This run uses the ASAP7 PDK with modified .lib files. The gates' delay, capacitance and power values were changed, so the results differ from those of the original ASAP7. The other PDK files (.lef, .gds, wire RC) are unchanged.

===== src/rtl/mdr_pkg.sv =====
// mdr_pkg: shared definitions for the memory data register controller.
//   state_t      - controller FSM states
//   DATA_W_DEF   - default data register / bus width
//   TIMEOUT_DEF  - default number of wait cycles before a DRAM access is abandoned
//   cnt_width()  - bits needed by the wait counter to hold 0..timeout
package mdr_pkg;

  typedef enum logic [1:0] {
    IDLE    = 2'd0,
    RD_WAIT = 2'd1,
    WR_WAIT = 2'd2
  } state_t;

  localparam int DATA_W_DEF  = 8;
  localparam int TIMEOUT_DEF = 15;

  function automatic int cnt_width(input int timeout);
    return $clog2(timeout + 1);
  endfunction

endpackage


===== src/rtl/mdr_timeout_cnt.sv =====
// mdr_timeout_cnt: wait-cycle counter for a pending DRAM access.
//   i_clk, i_rst  - clock, asynchronous active-high reset
//   i_clear       - hold the count at zero (asserted while no access is pending)
//   i_enable      - count this cycle (waiting, no ack)
//   o_expired     - this edge is the one on which the count reaches TIMEOUT
module mdr_timeout_cnt
  import mdr_pkg::*;
#(
  parameter int TIMEOUT = TIMEOUT_DEF
) (
  input  logic i_clk,
  input  logic i_rst,
  input  logic i_clear,
  input  logic i_enable,
  output logic o_expired
);

  localparam int CNT_W = cnt_width(TIMEOUT);

  logic [CNT_W-1:0] r_cnt;

  always_ff @(posedge i_clk or posedge i_rst) begin
    if (i_rst) begin
      r_cnt <= '0;
    end else if (i_clear) begin
      r_cnt <= '0;
    end else if (i_enable) begin
      r_cnt <= r_cnt + CNT_W'(1);
    end
  end

  // Count TIMEOUT-1 plus one more unacknowledged wait cycle means the
  // TIMEOUT-th wait cycle is ending without an ack.
  assign o_expired = i_enable && (r_cnt == CNT_W'(TIMEOUT - 1));

endmodule


===== src/rtl/mdr_ctrl.sv =====
// mdr_ctrl: memory data register with a DRAM read/write handshake controller.
//   clk, rst        - clock, asynchronous active-high reset
//   load, C_bus     - load the register from the datapath
//   read, write     - start a DRAM read into / write from the register
//   data_in_DRAM    - DRAM read data, sampled on the mem_ack edge
//   mem_ack         - DRAM access-complete strobe
//   data_out_Bbus   - register contents to the B bus
//   data_out_DRAM   - register contents to DRAM
//   mem_req, mem_we - DRAM request and direction (1 = write)
//   busy, done, err - access in progress, completion pulse, sticky timeout flag
module mdr_ctrl
  import mdr_pkg::*;
#(
  parameter int DATA_W  = DATA_W_DEF,
  parameter int TIMEOUT = TIMEOUT_DEF
) (
  input  logic              clk,
  input  logic              rst,
  input  logic              load,
  input  logic              read,
  input  logic              write,
  input  logic [DATA_W-1:0] C_bus,
  input  logic [DATA_W-1:0] data_in_DRAM,
  input  logic              mem_ack,
  output logic [DATA_W-1:0] data_out_Bbus,
  output logic [DATA_W-1:0] data_out_DRAM,
  output logic              mem_req,
  output logic              mem_we,
  output logic              busy,
  output logic              done,
  output logic              err
);

  state_t            r_state;
  state_t            w_next;
  logic [DATA_W-1:0] r_data;
  logic              r_done;
  logic              r_err;

  logic w_in_wait;
  logic w_expired;
  logic w_cmd_acc;
  logic w_load_acc;
  logic w_rd_ack;
  logic w_done_nxt;
  logic w_timeout;

  assign w_in_wait = (r_state != IDLE);

  // Counter sits at zero whenever idle, so every wait state starts from zero.
  mdr_timeout_cnt #(
    .TIMEOUT (TIMEOUT)
  ) u_tmo (
    .i_clk     (clk),
    .i_rst     (rst),
    .i_clear   (!w_in_wait),
    .i_enable  (w_in_wait && !mem_ack),
    .o_expired (w_expired)
  );

  always_ff @(posedge clk or posedge rst) begin
    if (rst) begin
      r_state <= IDLE;
    end else begin
      r_state <= w_next;
    end
  end

  always_comb begin
    w_next     = r_state;
    w_cmd_acc  = 1'b0;
    w_load_acc = 1'b0;
    w_rd_ack   = 1'b0;
    w_done_nxt = 1'b0;
    w_timeout  = 1'b0;
    case (r_state)
      IDLE: begin
        // read > write > load; losers are simply dropped.
        if (read) begin
          w_next    = RD_WAIT;
          w_cmd_acc = 1'b1;
        end else if (write) begin
          w_next    = WR_WAIT;
          w_cmd_acc = 1'b1;
        end else if (load) begin
          w_cmd_acc  = 1'b1;
          w_load_acc = 1'b1;
          w_done_nxt = 1'b1;
        end
      end
      RD_WAIT: begin
        // An ack on the expiry edge still counts as a normal completion.
        if (mem_ack) begin
          w_next     = IDLE;
          w_rd_ack   = 1'b1;
          w_done_nxt = 1'b1;
        end else if (w_expired) begin
          w_next    = IDLE;
          w_timeout = 1'b1;
        end
      end
      WR_WAIT: begin
        if (mem_ack) begin
          w_next     = IDLE;
          w_done_nxt = 1'b1;
        end else if (w_expired) begin
          w_next    = IDLE;
          w_timeout = 1'b1;
        end
      end
      default: w_next = IDLE;
    endcase
  end

  always_ff @(posedge clk or posedge rst) begin
    if (rst) begin
      r_data <= '0;
      r_done <= 1'b0;
      r_err  <= 1'b0;
    end else begin
      r_done <= w_done_nxt;
      if (w_load_acc) begin
        r_data <= C_bus;
      end else if (w_rd_ack) begin
        r_data <= data_in_DRAM;
      end
      if (w_timeout) begin
        r_err <= 1'b1;
      end else if (w_cmd_acc) begin
        r_err <= 1'b0;
      end
    end
  end

  assign data_out_Bbus = r_data;
  assign data_out_DRAM = r_data;
  assign mem_req       = w_in_wait;
  assign mem_we        = (r_state == WR_WAIT);
  assign busy          = w_in_wait;
  assign done          = r_done;
  assign err           = r_err;

endmodule

===== config.mk =====
export PLATFORM = asap7
export DESIGN_NAME = mdr_ctrl
export DESIGN_NICKNAME = d
export VERILOG_FILES = /design/src/rtl/mdr_pkg.sv /design/src/rtl/mdr_timeout_cnt.sv /design/src/rtl/mdr_ctrl.sv
export SDC_FILE = /design/constraint.sdc
export NUM_CORES = 1
export LEC_CHECK = 0
export ABC_AREA = 1
export BC_NLDM_LIB_FILES = /design/modified/asap7sc7p5t_AO_RVT_FF_nldm_211120.lib /design/modified/asap7sc7p5t_INVBUF_RVT_FF_nldm_220122.lib /design/modified/asap7sc7p5t_OA_RVT_FF_nldm_211120.lib /design/modified/asap7sc7p5t_SIMPLE_RVT_FF_nldm_211120.lib /design/modified/asap7sc7p5t_SEQ_RVT_FF_nldm_220123.lib
export BUFFER_PORTS_ARGS = -buffer_cell BUFx2_ASAP7_75t_R
export CORE_UTILIZATION = 35
export CORNER = BC
export CTS_CLUSTER_DIAMETER = 5
export DETAILED_ROUTE_END_ITERATION = 16
export HOLD_SLACK_MARGIN = 3.0
export PLACE_DENSITY = 0.69
export SLEW_MARGIN = 20
export SYNTH_ARGS = -nofsm -noshare
export SYNTH_HDL_FRONTEND = slang
export SYNTH_SLANG_ARGS = --single-unit

===== constraint.sdc =====
# times in ps, capacitances in fF
create_clock -name clk -period 410 [get_ports clk]
set_input_delay 0 -clock clk [delete_from_list [all_inputs] [get_ports clk]]
set_output_delay 0 -clock clk [all_outputs]
set_load 1 [all_outputs]

===== asap7_excerpts/config.mk =====
# Some lines of asap7/config.mk
# The design's config.mk overrides what is set with ?=.
export DONT_USE_CELLS          = *x1p*_ASAP7* *xp*_ASAP7*
export DONT_USE_CELLS          += SDF* ICG*
export MIN_ROUTING_LAYER       ?= M2
export MIN_CLK_ROUTING_LAYER   ?= M4
export MAX_ROUTING_LAYER       ?= M7

===== asap7_excerpts/tech.lef =====
# Some lines of asap7/lef/asap7_tech_1x_201209.lef
LAYER M2
  TYPE ROUTING ;
  DIRECTION HORIZONTAL ;
  WIDTH 0.018 ;
  PITCH 0.045 0.036 ;
END M2
LAYER M3
  TYPE ROUTING ;
  DIRECTION VERTICAL ;
  PITCH 0.036 ;
  WIDTH 0.018 ;
END M3
LAYER M4
  TYPE ROUTING ;
  DIRECTION HORIZONTAL ;
  PITCH 0.048 ;
  WIDTH 0.024 ;
END M4
LAYER M5
  TYPE ROUTING ;
  DIRECTION VERTICAL ;
  PITCH 0.048 ;
  WIDTH 0.024 ;
END M5
LAYER M6
  TYPE ROUTING ;
  DIRECTION HORIZONTAL ;
  PITCH 0.064 ;
  WIDTH 0.032 ;
END M6
LAYER M7
  TYPE ROUTING ;
  DIRECTION VERTICAL ;
  PITCH 0.064 ;
  WIDTH 0.032 ;
  TYPE ROUTING ;
  DIRECTION VERTICAL ;
END M7
# Some lines of asap7/lef/asap7sc7p5t_28_R_1x_220121a.lef
SITE asap7sc7p5t
  CLASS CORE ;
  SIZE 0.054 BY 0.270 ;
END asap7sc7p5t

===== asap7_excerpts/setRC.tcl =====
# Some lines of asap7/setRC.tcl
# kohm/um and fF/um, for estimates until the routed wires are extracted.
set_layer_rc -layer M2 -resistance 4.62311E-02 -capacitance 1.84542E-01
set_layer_rc -layer M3 -resistance 3.63251E-02 -capacitance 1.53955E-01
set_layer_rc -layer M4 -resistance 2.03083E-02 -capacitance 1.89434E-01
set_layer_rc -layer M5 -resistance 1.93005E-02 -capacitance 1.71593E-01
set_layer_rc -layer M6 -resistance 1.18619E-02 -capacitance 1.76146E-01
set_layer_rc -layer M7 -resistance 1.25311E-02 -capacitance 1.47030E-01
set_wire_rc -signal -resistance 3.23151E-02 -capacitance 1.73323E-01
set_wire_rc -clock -resistance 5.13971E-02 -capacitance 1.44549E-01

===== asap7_excerpts/modified/cells.lib =====
/* modified .lib (not the original values) */
/* An excerpt, not the whole library; the values are the modified ones that the flow read. Cells:
   for some kinds of gate, the type with the most total area after synthesis of the first run. Some
   cells of the worst setup path after synthesis of the first run are included. Some of that path's
   arcs have their delay table, with only the index points near the path's slews and loads. Where
   several tables fit an arc's edges, the slowest sets its delay; tables that set no delay on this
   path are left out. Further tables are examples, with their first few index points only. All files
   have the units and conditions of the first. Other cells, attributes and tables are omitted. */
/* /design/modified/asap7sc7p5t_AO_RVT_FF_nldm_211120.lib (modified) */
library (asap7sc7p5t_AO_RVT_FF_nldm_211120) {
  delay_model : table_lookup;
  capacitive_load_unit (1,ff);
  leakage_power_unit : "1pW";
  time_unit : "1ps";
  voltage_unit : "1V";
  input_threshold_pct_fall : 50;
  input_threshold_pct_rise : 50;
  nom_voltage : 0.77;
  output_threshold_pct_fall : 50;
  output_threshold_pct_rise : 50;
  slew_lower_threshold_pct_fall : 10;
  slew_lower_threshold_pct_rise : 10;
  slew_upper_threshold_pct_fall : 90;
  slew_upper_threshold_pct_rise : 90;
  lu_table_template (delay_template_7x7_x1) {
    variable_1 : input_net_transition;
    variable_2 : total_output_net_capacitance;
  }
  power_lut_template (power_template_7x7_x1) {
    variable_1 : input_transition_time;
    variable_2 : total_output_net_capacitance;
  }
  cell (AOI21x1_ASAP7_75t_R) {
    area : 0.11664;
    leakage_power () {
      value : 186.631;
    }
    pin (Y) {
      direction : output;
      function : "(!A1 * !B) + (!A2 * !B)";
      timing () {
        related_pin : "B";
        timing_sense : negative_unate;
        timing_type : combinational;
        when : "(A1 * !A2)";
        cell_rise (delay_template_7x7_x1) {
          index_1 ("20, 40, 80");
          index_2 ("0.36, 0.72, 1.44");
          values ( \
            "12.0391, 13.6187, 16.4871", \
            "15.4015, 17.4366, 21.2069", \
            "19.9741, 22.6445, 27.4026" \
          );
        }
      }
      internal_power () {
        related_pin : "B";
        when : "(!A1 * !A2)";
        rise_power (power_template_7x7_x1) {
          index_1 ("5, 10");
          index_2 ("0.36, 0.72");
          values ( \
            "0.347536, 0.352653", \
            "0.341687, 0.344526" \
          );
        }
      }
    }
    pin (A1) {
      direction : input;
      capacitance : 1.53734;
    }
    pin (A2) {
      direction : input;
      capacitance : 1.35131;
    }
    pin (B) {
      direction : input;
      capacitance : 1.53961;
    }
  }
}
/* /design/modified/asap7sc7p5t_INVBUF_RVT_FF_nldm_220122.lib (modified) */
library (asap7sc7p5t_INVBUF_RVT_FF_nldm_211120) {
  lu_table_template (delay_template_7x7_x1) {
    variable_1 : input_net_transition;
    variable_2 : total_output_net_capacitance;
  }
  cell (BUFx2_ASAP7_75t_R) {
    area : 0.0729;
    leakage_power () {
      value : 118.291;
    }
    pin (Y) {
      direction : output;
      function : "A";
    }
    pin (A) {
      direction : input;
      capacitance : 0.577042;
    }
  }
  cell (BUFx6f_ASAP7_75t_R) {
    area : 0.1458;
    pin (Y) {
      direction : output;
      function : "A";
      timing () {
        related_pin : "A";
        timing_sense : positive_unate;
        timing_type : combinational;
        cell_fall (delay_template_7x7_x1) {
          index_1 ("20, 40");
          index_2 ("5.76, 11.52");
          values ( \
            "33.6375, 38.6787", \
            "42.0174, 47.2924" \
          );
        }
      }
    }
    pin (A) {
      direction : input;
      capacitance : 1.33316;
    }
  }
  cell (INVx1_ASAP7_75t_R) {
    area : 0.04374;
    leakage_power () {
      value : 70.1248;
    }
    pin (Y) {
      direction : output;
      function : "!A";
      timing () {
        related_pin : "A";
        timing_sense : negative_unate;
        timing_type : combinational;
        cell_rise (delay_template_7x7_x1) {
          index_1 ("5, 10, 20");
          index_2 ("0.72, 1.44, 2.88");
          values ( \
            "5.19954, 7.1766, 11.048", \
            "6.6792, 8.86013, 12.7141", \
            "8.7732, 11.6701, 16.235" \
          );
        }
      }
    }
    pin (A) {
      direction : input;
      capacitance : 0.806785;
    }
  }
}
/* /design/modified/asap7sc7p5t_OA_RVT_FF_nldm_211120.lib (modified) */
library (asap7sc7p5t_OA_RVT_FF_nldm_211120) {
  lu_table_template (delay_template_7x7_x1) {
    variable_1 : input_net_transition;
    variable_2 : total_output_net_capacitance;
  }
  cell (OAI22x1_ASAP7_75t_R) {
    area : 0.1458;
    leakage_power () {
      value : 181.318;
    }
    pin (Y) {
      direction : output;
      function : "(!A1 * !A2) + (!B1 * !B2)";
      timing () {
        related_pin : "A1";
        timing_sense : negative_unate;
        timing_type : combinational;
        cell_rise (delay_template_7x7_x1) {
          index_1 ("5, 10, 20");
          index_2 ("0.72, 1.44, 2.88");
          values ( \
            "9.56495, 12.1207, 17.0492", \
            "10.9775, 13.5258, 18.5146", \
            "13.045, 16.0573, 21.4455" \
          );
        }
      }
    }
    pin (A1) {
      direction : input;
      capacitance : 1.19764;
    }
    pin (A2) {
      direction : input;
      capacitance : 1.33519;
    }
    pin (B1) {
      direction : input;
      capacitance : 1.10439;
    }
    pin (B2) {
      direction : input;
      capacitance : 1.24926;
    }
  }
}
/* /design/modified/asap7sc7p5t_SIMPLE_RVT_FF_nldm_211120.lib (modified) */
library (asap7sc7p5t_SIMPLE_RVT_FF_nldm_250407) {
  lu_table_template (delay_template_7x7) {
    variable_1 : input_net_transition;
    variable_2 : total_output_net_capacitance;
  }
  power_lut_template (power_template_7x7) {
    variable_1 : input_transition_time;
    variable_2 : total_output_net_capacitance;
  }
  cell (AND3x1_ASAP7_75t_R) {
    area : 0.08748;
    cell_leakage_power : 86.4063;
    leakage_power () {
      value : 86.4063;
    }
    pin (Y) {
      direction : output;
      function : "(A * B * C)";
      timing () {
        related_pin : "A";
        timing_sense : positive_unate;
        timing_type : combinational;
        cell_rise (delay_template_7x7) {
          index_1 ("5, 10");
          index_2 ("0.72, 1.44");
          values ( \
            "30.4654, 35.4168", \
            "32.8941, 37.818" \
          );
        }
      }
    }
    pin (A) {
      direction : input;
      capacitance : 0.862385;
    }
    pin (B) {
      direction : input;
      capacitance : 0.80843;
    }
    pin (C) {
      direction : input;
      capacitance : 0.85195;
    }
  }
  cell (NAND2x1_ASAP7_75t_R) {
    area : 0.08748;
    cell_leakage_power : 175.255;
    leakage_power () {
      value : 175.255;
    }
    pin (Y) {
      direction : output;
      function : "(!A) + (!B)";
    }
    pin (A) {
      direction : input;
      capacitance : 1.17609;
    }
    pin (B) {
      direction : input;
      capacitance : 1.1778;
    }
  }
  cell (NAND2x2_ASAP7_75t_R) {
    area : 0.1458;
    pin (Y) {
      direction : output;
      function : "(!A) + (!B)";
      timing () {
        related_pin : "B";
        timing_sense : negative_unate;
        timing_type : combinational;
        cell_rise (delay_template_7x7) {
          index_1 ("40, 80");
          index_2 ("11.52, 23.04");
          values ( \
            "49.762, 73.7239", \
            "66.5037, 95.0927" \
          );
        }
      }
    }
    pin (A) {
      direction : input;
      capacitance : 2.28801;
    }
    pin (B) {
      direction : input;
      capacitance : 2.42172;
    }
  }
  cell (NOR2x1_ASAP7_75t_R) {
    area : 0.08748;
    cell_leakage_power : 95.8744;
    leakage_power () {
      value : 95.8744;
    }
    pin (Y) {
      direction : output;
      function : "(!A * !B)";
      internal_power () {
        related_pin : "B";
        rise_power (power_template_7x7) {
          index_1 ("5, 10, 20");
          index_2 ("0.72, 1.44");
          values ( \
            "1.18887, 1.21634", \
            "1.15832, 1.1811", \
            "1.15292, 1.16448" \
          );
        }
      }
    }
    pin (A) {
      direction : input;
      capacitance : 1.50343;
    }
    pin (B) {
      direction : input;
      capacitance : 1.52378;
    }
  }
  cell (NOR2x2_ASAP7_75t_R) {
    area : 0.1458;
    pin (Y) {
      direction : output;
      function : "(!A * !B)";
      timing () {
        related_pin : "A";
        timing_sense : negative_unate;
        timing_type : combinational;
        cell_fall (delay_template_7x7) {
          index_1 ("40, 80");
          index_2 ("5.76, 11.52, 23.04");
          values ( \
            "29.4667, 40.4873, 59.0175", \
            "38.4152, 52.8675, 75.5972" \
          );
        }
      }
    }
    pin (A) {
      direction : input;
      capacitance : 2.90947;
    }
    pin (B) {
      direction : input;
      capacitance : 3.07268;
    }
  }
  cell (TIEHIx1_ASAP7_75t_R) {
    area : 0.04374;
    cell_leakage_power : 2.02374;
    leakage_power () {
      value : 2.02374;
    }
    pin (H) {
      direction : output;
      function : "1";
    }
  }
}
/* /design/modified/asap7sc7p5t_SEQ_RVT_FF_nldm_220123.lib (modified) */
library (asap7sc7p5t_SEQ_RVT_FF_nldm_220123) {
  lu_table_template (delay_template_7x7) {
    variable_1 : input_net_transition;
    variable_2 : total_output_net_capacitance;
  }
  power_lut_template (passive_power_template_7x1) {
    variable_1 : input_transition_time;
  }
  cell (DFFASRHQNx1_ASAP7_75t_R) {
    area : 0.37908;
    leakage_power () {
      value : 545.319;
    }
    pin (QN) {
      direction : output;
      function : "IQN";
      timing () {
        related_pin : "CLK";
        timing_sense : non_unate;
        timing_type : rising_edge;
        cell_fall (delay_template_7x7) {
          index_1 ("5, 10");
          index_2 ("0.72, 1.44");
          values ( \
            "69.3926, 76.8373", \
            "72.3037, 79.758" \
          );
        }
      }
    }
    pin (CLK) {
      direction : input;
      capacitance : 0.699381;
      internal_power () {
        when : "(!D * !RESETN * !SETN * !QN)";
        rise_power (passive_power_template_7x1) {
          index_1 ("5, 10, 20");
          values ( \
            "0.377985, 0.372516, 0.367218" \
          );
        }
      }
    }
    pin (D) {
      direction : input;
      capacitance : 0.866566;
    }
    pin (RESETN) {
      direction : input;
      capacitance : 1.11604;
    }
    pin (SETN) {
      direction : input;
      capacitance : 1.6186;
    }
    ff (IQN,IQNN) {
      clear : "!SETN";
      clocked_on : "CLK";
      next_state : "!D";
      preset : "!RESETN";
    }
  }
}

Results with the modified .lib:
# ---- Use of the excerpt's cells after synthesis of the first run
# lib_cell n area_um2
set synth_cell_usage {}
lappend synth_cell_usage {DFFASRHQNx1 16 6.065}
lappend synth_cell_usage {NOR2x1 17 1.487}
lappend synth_cell_usage {AOI21x1 11 1.283}
lappend synth_cell_usage {NAND2x1 12 1.050}
lappend synth_cell_usage {INVx1 23 1.006}
lappend synth_cell_usage {BUFx2 10 0.729}
lappend synth_cell_usage {BUFx6f 2 0.292}
lappend synth_cell_usage {NAND2x2 2 0.292}
lappend synth_cell_usage {AND3x1 2 0.175}
lappend synth_cell_usage {NOR2x2 1 0.146}
lappend synth_cell_usage {OAI22x1 1 0.146}
lappend synth_cell_usage {TIEHIx1 1 0.044}
lappend synth_cell_usage {{other types (10)} 20 2.610}
lappend synth_cell_usage {total 118 15.324}

# ---- Slew, load and delay along the worst setup path after synthesis of the first run
# No wires, ideal clock.
dict set report synth_launch {
  kind {flip-flop to flip-flop}
  launch_clock_arrival_ps 0.0
}
# lib_cell pins edge_in_out input_slew_ps load_cap_fF arc_delay_ps out_arrival_ps
set synth_arcs {}
lappend synth_arcs {DFFASRHQNx1 CLK->QN rise->fall 0.0 1.33 72.8 72.8}
lappend synth_arcs {BUFx6f A->Y fall->fall 34.8 8.43 42.3 115.0}
lappend synth_arcs {NAND2x2 A->Y fall->rise 21.4 10.34 39.4 154.4}
lappend synth_arcs {NOR2x2 A->Y rise->fall 58.3 13.22 49.2 203.6}
lappend synth_arcs {NAND2x2 B->Y fall->rise 62.8 12.19 60.9 264.5}
lappend synth_arcs {NOR2x1 B->Y rise->fall 77.5 1.54 25.5 289.9}
lappend synth_arcs {AOI21x1 B->Y fall->rise 31.0 0.87 16.4 306.3}
dict set report synth_capture {
  arrival_time_ps 306.3
  required_time_ps 380.1
  setup_slack_ps 73.7
}

Results with the modified .lib:
==> flow_summary.toml, run 1 <==
[timing]
tightest_slew_ps = 126
rsz0062_at_grt = "no"
period_share_pct = 95.4
final-max-slew-violation-count = 0
finalSetupTns_ps = 0
finalSetupViolCount = 0
post-route-min-period_ps = 391
finClkSkew_ps = 3.57
hold_violations = 0
max_freq_mhz = 2560
slew_headroom_pct = 60.6

[synth]
synth-xor-area-share_pct = 0
netlist_area_um2 = 15.3
ys_ff_latch = 16
synth_area_leaders = "DFFASRHQNx1 (40%), NOR2x1 (9.7%), AOI21x1 (8.4%)"
synth_compound_area_share_pct = 22.6
ys_seq_area_share_pct = 39.6
ys_warn_count = 1
synthAdderAreaFrac_pct = 0
netlist_instances = 118
synth_cell_types = 22
synth_comb_area_leader = "simple AND/OR/NAND/NOR gates"
yosysTopAreaCellShare_pct = 39.6
synth_area_leader_cell = "DFFASRHQNx1"
synthSimpleGateAreaFrac_pct = 23.7
syn_area_per_cell_um2 = 0.130

[drt]
wl_um = 375
wl_per_cell_um = 1.35
drtIter0Drc = 30
via_per_inst = 5.14
ant_nets = 0
drc = 0
vias = 1430
dr.pass1.iters = 3

[worst_setup_path]
crit_buf_inv = 1
critPathCaptureType = "flop"
crit_type = "reg2reg"
critical_path.top_delay_family = "simple AND/OR/NAND/NOR gates"
critPathLaunchType = "flop"
arrival_ps = 435
crit_path_top_delay_cell = "DFFASRHQNx1"
worst_ep_required_time_ps = 453
cp_slowest_stage_delay_ps = 110
crit_chain = "NAND2x2 > NOR2x2 > NAND2x2 > NOR2x1 > BUFx2 > AOI21x1"
crit_top_cell = "NAND2x2"
critical_path.max_fanout = 9

[cells_and_area]
antenna_cells = 0
drive_above_1_share_pct = 49.6
seq_area_um2 = 6.07
area_growth_pct = 58.8
fillers = 195
final_area_um2 = 24.3
nets = 254
multi_input_area_um2 = 7.10

[cts]
clockBufferDepth = 2
cts_num_sinks = 16
cts_tree = "built"
clk_pin_slew_ps = 48
postCtsSetupBuffers = 0
numCtsBuffers = 3
cts_resized = 0
clk_latency_ps = 66
cts_root_buffer = "BUFx2"
htreeDepth = 1
ctsHoldBuffers = 61

[die]
fp-row-count = 24
io_pins = 43
fp.dieH_um = 8.62
start_util_pct = 35.9
core_area_um2 = 42.7
fp.dieW_um = 8.62
die_area_um2 = 74.2

[global_routing]
grt-ovfl-total = 0
grt_max_degree = 17
grt_pass1_vias = 1458
grt_pass1_wl_um = 625
grtUsageTotal_pct = 6.58

[power]
p_leak_uw = 0.0226
ir_worst_vdd_mv = 2.94
power_density_mw_per_mm2 = 19100

[placement]
dp_hpwl_um = 259
io_buffer_count = 42
place.gp.congestion = 0.484
place_area_um2 = 19.6

[job]
cap_violations = 0

[run_status]
status = "finished clean"

[worst_hold_path]
hp-class = "in2async"
-- metal layers --
metal | track usage (%) | wire (um)
M7 | 0 | 0
M6 | 0 | 0
M5 | 3.53 | 26
M4 | 2.01 | 30
M3 | 14.4 | 204
M2 | 12.0 | 114
-- logic make-up after synthesis --
family | count (synthesis)
flip-flops | 16
buffers and inverters | 36
AND/OR/NAND/NOR | 37
other | 1
AO/OA/AOI/OAI | 28
-- report_power, final --
part / internal (uW) / switching [uW]
combinational: 172 / 135
sequential: 102 / 15.7
clock: 17.8 / 22.9
-- cell usage in the layout (no fill, tap or decap) --
| cell | netlist | final |
|---|---|---|
| AOI21x1 | 11 | 11 |
| NAND3x1 | 1 | 1 |
| OAI21x1 | 1 | 1 |
| INVx1 | 23 | 23 |
| AOI22x1 | 7 | 7 |
| AND3x1 | 2 | 2 |
| AOI221x1 | 1 | 1 |
| AO21x1 | 4 | 4 |
| NOR2x1 | 17 | 17 |
| OAI22x1 | 1 | 1 |
| NAND2x1 | 12 | 12 |
| DFFASRHQNx1 | 16 | 16 |
| NOR2x2 | 1 | 1 |
| BUFx3 | 1 | 3 |
| OA21x2 | 1 | 1 |
| AO22x1 | 1 | 1 |
| BUFx2 | 10 | 107 |
| TIEHIx1 | 1 | 16 |
| AO32x1 | 1 | 1 |
| NAND2x2 | 2 | 2 |
| NOR3x1 | 2 | 2 |
-- flip-flops by register name, summed over array words and instances, names as in the netlist --
signal	cells
data_out_Bbus	8
done	1
err	1
r_state	2
u_tmo.r_cnt	4
-- path summary, 6_finish.rpt --
| kind | startpoint | to | slack, ps | cells after the start |
|---|---|---|---|---|
| max in group asynchronous | rst | done | 364 | 5 |
| min reg2reg | err | err | 80 | 2 |
| min in group clk | C_bus[2] | data_out_Bbus[2] | 13 | 6 |
| min | rst | data_out_Bbus[0] | 5 | 5 |
| max | r_state[1] | data_out_Bbus[1] | 19 | 6 |
| max reg2reg | r_state[1] | data_out_Bbus[1] | 19 | 6 |
-- synth_stat cells, drive strengths merged --
library cell  count
DFFASRHQN        16
BUF              13
NOR2             18
NAND2            14
AOI221            1
AOI22             7
NAND3             1
AO21              4
AND3              2
AO22              1
TIEHI             1
OAI22             1
OA21              1
NOR3              2
AOI21            11
INV              23
AO32              1
OAI21             1
-- through the flow --
step                worst slack [ps]  cells  hold slack, ps  power, uW  util, %
floorplan                       73.7    133           -6.38        334        -
global route                    7.72    278            6.84        479     57.0
detailed placement              63.2    213            21.3        388     45.9
global placement                66.0    213            20.5        386     45.9
CTS                             24.8    277            3.53        465     56.8
finish                          18.8    278            5.36        466     57.0
-- worst min-delay path: stages --
cell and delay (ps):
BUFx2 19, BUFx2 24, BUFx2 25, INVx1 6
BUFx2 67
-- area by class of cell --
type,count,share of cell area [%]
multi-input cells,65,29.2
inverters,23,4.13
clock buffers,3,0.899
tie cells,16,2.88
repair buffers,107,32.2
well taps,48,5.75
flip-flops and latches,16,24.9
Note: power is estimated with default switching activity, not from simulation.
==> inputs of run 2 (changes only) <==
--- a/config.mk
+++ b/config.mk
@@ -13,7 +13,7 @@
 export CTS_CLUSTER_DIAMETER = 5
 export DETAILED_ROUTE_END_ITERATION = 16
 export HOLD_SLACK_MARGIN = 3.0
-export PLACE_DENSITY = 0.69
+export PLACE_DENSITY_LB_ADDON = 0.3
 export SLEW_MARGIN = 20
 export SYNTH_ARGS = -nofsm -noshare
 export SYNTH_HDL_FRONTEND = slang
Results with the modified .lib:
==> flow_summary.toml, run 2 (synthesized netlist as in run 1, its figures left out) <==
[worst_setup_path]
critPathCaptureType = "flop"
crit_chain = "NAND2x2 > NOR2x2 > NAND2x2 > NOR2x1 > BUFx2 > AOI21x1"
worst_ep_required_time_ps = 455
arrival_ps = 434
crit_type = "reg2reg"
critPathLaunchType = "flop"
cp_slowest_stage_delay_ps = 110
critical_path.max_fanout = 9
crit_top_cell = "NAND2x2"
crit_path_top_delay_cell = "DFFASRHQNx1"

[cells_and_area]
area_growth_pct = 60.8
largest_register_ffs = 8
fillers = 226
fin_cells = 280
nets = 255
layout_commonest_cell = "BUFx2"
antenna_cells = 0
drive_above_1_share_pct = 50.0
final_cell_mix = "BUFx2 (108), INVx1 (23), NOR2x1 (17), DFFASRHQNx1 (16), TIEHIx1 (16)"
fin_util_pct = 57.7

[drt]
via_per_inst = 5.07
wl_m4_um = 30
routed-wl-m3_um = 185
wirelength_m2_um = 117
drtIter0Drc = 31
wl_per_cell_um = 1.29
drc = 0
vias = 1420
ant_nets = 0
dr.pass1.iters = 2
wl_um = 362

[timing]
finClkSkew_ps = 4.71
post-route-min-period_ps = 389
final-max-slew-violation-count = 0
max_freq_mhz = 2570
tightest_slew_ps = 123
hold_violations = 0
period_share_pct = 94.9
finalSetupTns_ps = 0
rsz0062_at_grt = "no"
slew_headroom_pct = 61.5
finalSetupViolCount = 0

[cts]
postCtsSetupBuffers = 0
cts_num_sinks = 16
clk_pin_slew_ps = 50
numCtsBuffers = 3
clk_latency_ps = 68
cts_root_buffer = "BUFx2"
htreeDepth = 1
cts_tree = "built"
clockBufferDepth = 2

[placement]
dp_hpwl_um = 250
place.gp.congestion = 0.485
io_buffer_count = 42
placedCellCount = 213

[global_routing]
grt_pass1_vias = 1528
grt-ovfl-total = 0
grtUsageTotal_pct = 6.77
grt_max_degree = 17
grt_pass1_wl_um = 649

[die]
io_pins = 43
core_area_um2 = 42.7
start_util_pct = 35.9
die_area_um2 = 74.2
fp.dieH_um = 8.62
fp.dieW_um = 8.62
fp-row-count = 24

[power]
power_density_mw_per_mm2 = 20200
p_leak_uw = 0.0229
ir_worst_vdd_mv = 3.79

[job]
cap_violations = 0

[run_status]
status = "finished clean"

[worst_hold_path]
hp-class = "in2async"
[run 2: changes by cell type in the layout (fill, tap and decap cells not counted), sizes merged]
cell and delta:
BUF +2
[run 2: routing by layer]
metal	track usage (%)	share of wire (%)
M7	0	0
M6	0	0
M5	4.10	8.0
M4	1.69	8.3
M3	14.5	51
M2	12.7	32
[run 2: critical path, delay by kind of cell, from the launching register on]
family	cells	cell delay, ps
compound gates	1	14
buf+inv	1	38
flops	1	110
simple gates	4	199
[run 2: power breakdown]
part	total, uW	internal [uW]	switching (uW)
sequential	118	102	15.6
combinational	307	172	135
clock	73.5	48.7	24.8
[run 2: layout make-up]
cell class | count | area, um2 | share of cell area [%]
timing repair buffer | 108 | 7.92 | 32.1
multi-input combinational | 65 | 7.10 | 28.8
sequential | 16 | 6.07 | 24.6
tap | 48 | 1.40 | 5.68
inverter | 23 | 1.01 | 4.08
tie | 16 | 0.700 | 2.84
clock buffer | 4 | 0.452 | 1.83
[run 2: what timing repair did]
action	4_1_cts	5_1_grt
endpoints found under the hold margin	32	0
gates resized for setup	0	0
hold buffers	63	0
[run 2: path summary, 6_finish.rpt]
kind	from	to	slack, ps	cells past startpoint
worst max-delay path	r_state[1]	data_out_Bbus[0]	21	6
worst min-delay path	rst	done	3	5
worst max register to register	r_state[1]	data_out_Bbus[0]	21	6
worst min register to register	err	err	79	2
max in group asynchronous	rst	data_out_Bbus[5]	368	5
min in group clk	C_bus[4]	data_out_Bbus[4]	11	6
[run 2: metrics by stage]
step / hold slack [ps] / cell area, um2 / worst slack [ps] / power [uW]
finish: 3.02 / 24.6 / 21.1 / 498
global placement: 21.4 / 19.6 / 70.6 / 386
CTS: 4.36 / 24.6 / 24.9 / 498
global route: 6.48 / 24.6 / 9.00 / 513
detailed placement: 22.0 / 19.6 / 64.0 / 388
floorplan: -6.38 / 16.0 / 73.7 / 334
==> inputs of run 3 (changes only) <==
--- a/config.mk
+++ b/config.mk
@@ -5,7 +5,6 @@
 export SDC_FILE = /design/constraint.sdc
 export NUM_CORES = 1
 export LEC_CHECK = 0
-export ABC_AREA = 1
 export BC_NLDM_LIB_FILES = /design/modified/asap7sc7p5t_AO_RVT_FF_nldm_211120.lib /design/modified/asap7sc7p5t_INVBUF_RVT_FF_nldm_220122.lib /design/modified/asap7sc7p5t_OA_RVT_FF_nldm_211120.lib /design/modified/asap7sc7p5t_SIMPLE_RVT_FF_nldm_211120.lib /design/modified/asap7sc7p5t_SEQ_RVT_FF_nldm_220123.lib
 export BUFFER_PORTS_ARGS = -buffer_cell BUFx2_ASAP7_75t_R
 export CORE_UTILIZATION = 35
Results with the modified .lib:
==> flow_summary.toml, run 3 <==
[synth]
synth_area_leader_cell = "DFFASRHQNx1"
netlist_instances = 108
synthTopCellsByCount = "DFFASRHQNx1 (16), INVx1 (16), BUFx2 (10), NOR2x1 (10)"
async_reset_ff_share_pct = 100
synth_cell_types = 25
ys_warn_count = 1
ys_ff_latch = 16
synth-xor-area-share_pct = 3.21
ys_seq_area_share_pct = 39.2
synthSimpleGateAreaFrac_pct = 26.6
yosysTopAreaCellShare_pct = 39.2
synth_ff_type = "DFFASRHQNx1"
synthAdderAreaFrac_pct = 0
netlist_area_um2 = 15.5
synth_compound_area_share_pct = 15.5
synth_comb_area_leader = "simple AND/OR/NAND/NOR gates"
synth_area_leaders = "DFFASRHQNx1 (39%), OA31x2 (11%), NOR2x1 (5.7%)"
syn_area_per_cell_um2 = 0.143

[worst_setup_path]
r2r_slack_ps = 31
worst_ep_required_time_ps = 455
critPathCaptureType = "flop"
setup.worst_path.start = "r_state[0]"
rr_worst_depth = 5
r2r_start = "r_state[0]"
critical_path.max_fanout = 16
r2r-end = "data_out_Bbus[3]"
crit_type = "reg2reg"
arrival_ps = 424
critPathLaunchType = "flop"

[worst_hold_path]
hp-class = "in2async"

[cts]
numCtsBuffers = 3
htreeDepth = 1
cts_num_sinks = 16
clockBufferDepth = 2
clk_latency_ps = 68
cts_tree = "built"
clk_pin_slew_ps = 50
cts_root_buffer = "BUFx2"

[die]
core_area_um2 = 42.7
fp.dieH_um = 8.65
die_area_um2 = 74.7
fp.dieW_um = 8.65
io_pins = 43
fp-row-count = 24
start_util_pct = 36.2

[timing]
finalSetupTns_ps = 0
max_freq_mhz = 2640
rsz0062_at_grt = "no"
period_share_pct = 92.5
final-max-slew-violation-count = 0
fin_hold_ws_ps = 3.23
tightest_slew_ps = 150
hold_violations = 0
post-route-min-period_ps = 379
slew_headroom_pct = 53.1
finalSetupViolCount = 0
finClkSkew_ps = 4.84

[placement]
place.gp.congestion = 0.480
placedCellCount = 199
dp_hpwl_um = 227
io_buffer_count = 42
place_area_um2 = 19.0

[drt]
via_per_inst = 4.83
wl_um = 314
ant_nets = 0
wl_per_cell_um = 1.25
dr.pass1.iters = 2
drc = 0
drtIter0Drc = 12
vias = 1213

[global_routing]
grtUsageTotal_pct = 5.51
grt_pass1_vias = 1250
grt-ovfl-total = 0
grt_max_degree = 17
grt_pass1_wl_um = 536

[cells_and_area]
layout_commonest_cell = "BUFx2"
nets = 226
final_area_um2 = 23.0
area_growth_pct = 48.7
final_cell_mix = "BUFx2 (93), INVx1 (16), DFFASRHQNx1 (16), TIEHIx1 (16), NOR2x1 (10)"
fin_cells = 251
antenna_cells = 0
largest_register_ffs = 8
fillers = 230
drive_above_1_share_pct = 63.5

[power]
ir_worst_vdd_mv = 3.66
power_density_mw_per_mm2 = 18700
power.total_uw = 429
p_leak_uw = 0.0202

[run_status]
status = "finished clean"

[job]
cap_violations = 0
==> run 3: cell count changes in the layout (fill, tap and decap cells not counted), moves of 3 or more <==
| cell | delta |
|---|---|
| AOI21x1 | -9 |
| NOR2x1 | -7 |
| BUFx2 | -15 |
| NAND2x1 | -10 |
| OR3x1 | +4 |
| AOI22x1 | -7 |
| OR2x2 | +9 |
| INVx1 | -7 |
| BUFx3 | -3 |
| AND2x2 | +9 |
| OA31x2 | +8 |
==> run 3: cells by family after synthesis <==
logic type                Yosys count
AOI/OAI and AO/OA                  14
buffers and inverters              31
DFF                                16
other                               1
xor gates and xnor gates            3
and+or+nand+nor                    43
==> run 3: repair_timing <==
action,4_1_cts,5_1_grt
hold buffers,48,0
resized for setup,0,0
setup buffers,0,0
endpoints found under the hold margin,30,0
==> run 3: final cells by class <==
class	count	area [um2]	area share (%)
inverters	17	0.802	3.49
well taps	48	1.40	6.09
multi-input cells	60	7.00	30.5
clock buffers	4	0.452	1.97
flip-flops and latches	16	6.07	26.4
repair buffers	90	6.56	28.6
tie cells	16	0.700	3.05
==> run 3: through the flow <==
step	utilization, %	worst slack [ps]
finish	53.8	30.9
global route	53.8	27.8
CTS	53.8	34.7
detailed placement	44.6	75.0
global placement	44.6	79.6
floorplan	-	111
==> run 3: metal layers <==
| metal | track usage (%) | share of wire (%) | up-vias | wire (um) |
|---|---|---|---|---|
| M1 | - | - | 500 | - |
| M2 | 12.7 | 42 | 631 | 133 |
| M3 | 10.2 | 45 | 66 | 140 |
| M4 | 1.80 | 8.3 | 16 | 26 |
| M5 | 2.22 | 4.5 | 0 | 14 |
| M6 | 0 | 0 | 0 | 0 |
| M7 | 0 | 0 | - | 0 |
==> run 3: worst max-delay path, stage by stage, from the launching register on <==
cell and delay (ps):
DFFASRHQNx1 155, INVx5 18, AND3x4 72, AND2x2 51, OA31x2 27, BUFx2 26
==> run 3: worst max path at each step <==
stage | end | slack, ps | cells past startpoint
after CTS | data_out_Bbus[3] | 35 | 5
after global placement | data_out_Bbus[3] | 80 | 4
after global routing | data_out_Bbus[3] | 28 | 5
after floorplan | data_out_Bbus[6] | 111 | 6
after detailed placement | data_out_Bbus[3] | 75 | 4
final | data_out_Bbus[3] | 31 | 5
==> run 3: report_power, final <==
part | switching, uW | internal, uW
combinational | 66.0 | 173
sequential | 25.6 | 91.1
clock | 24.5 | 48.6
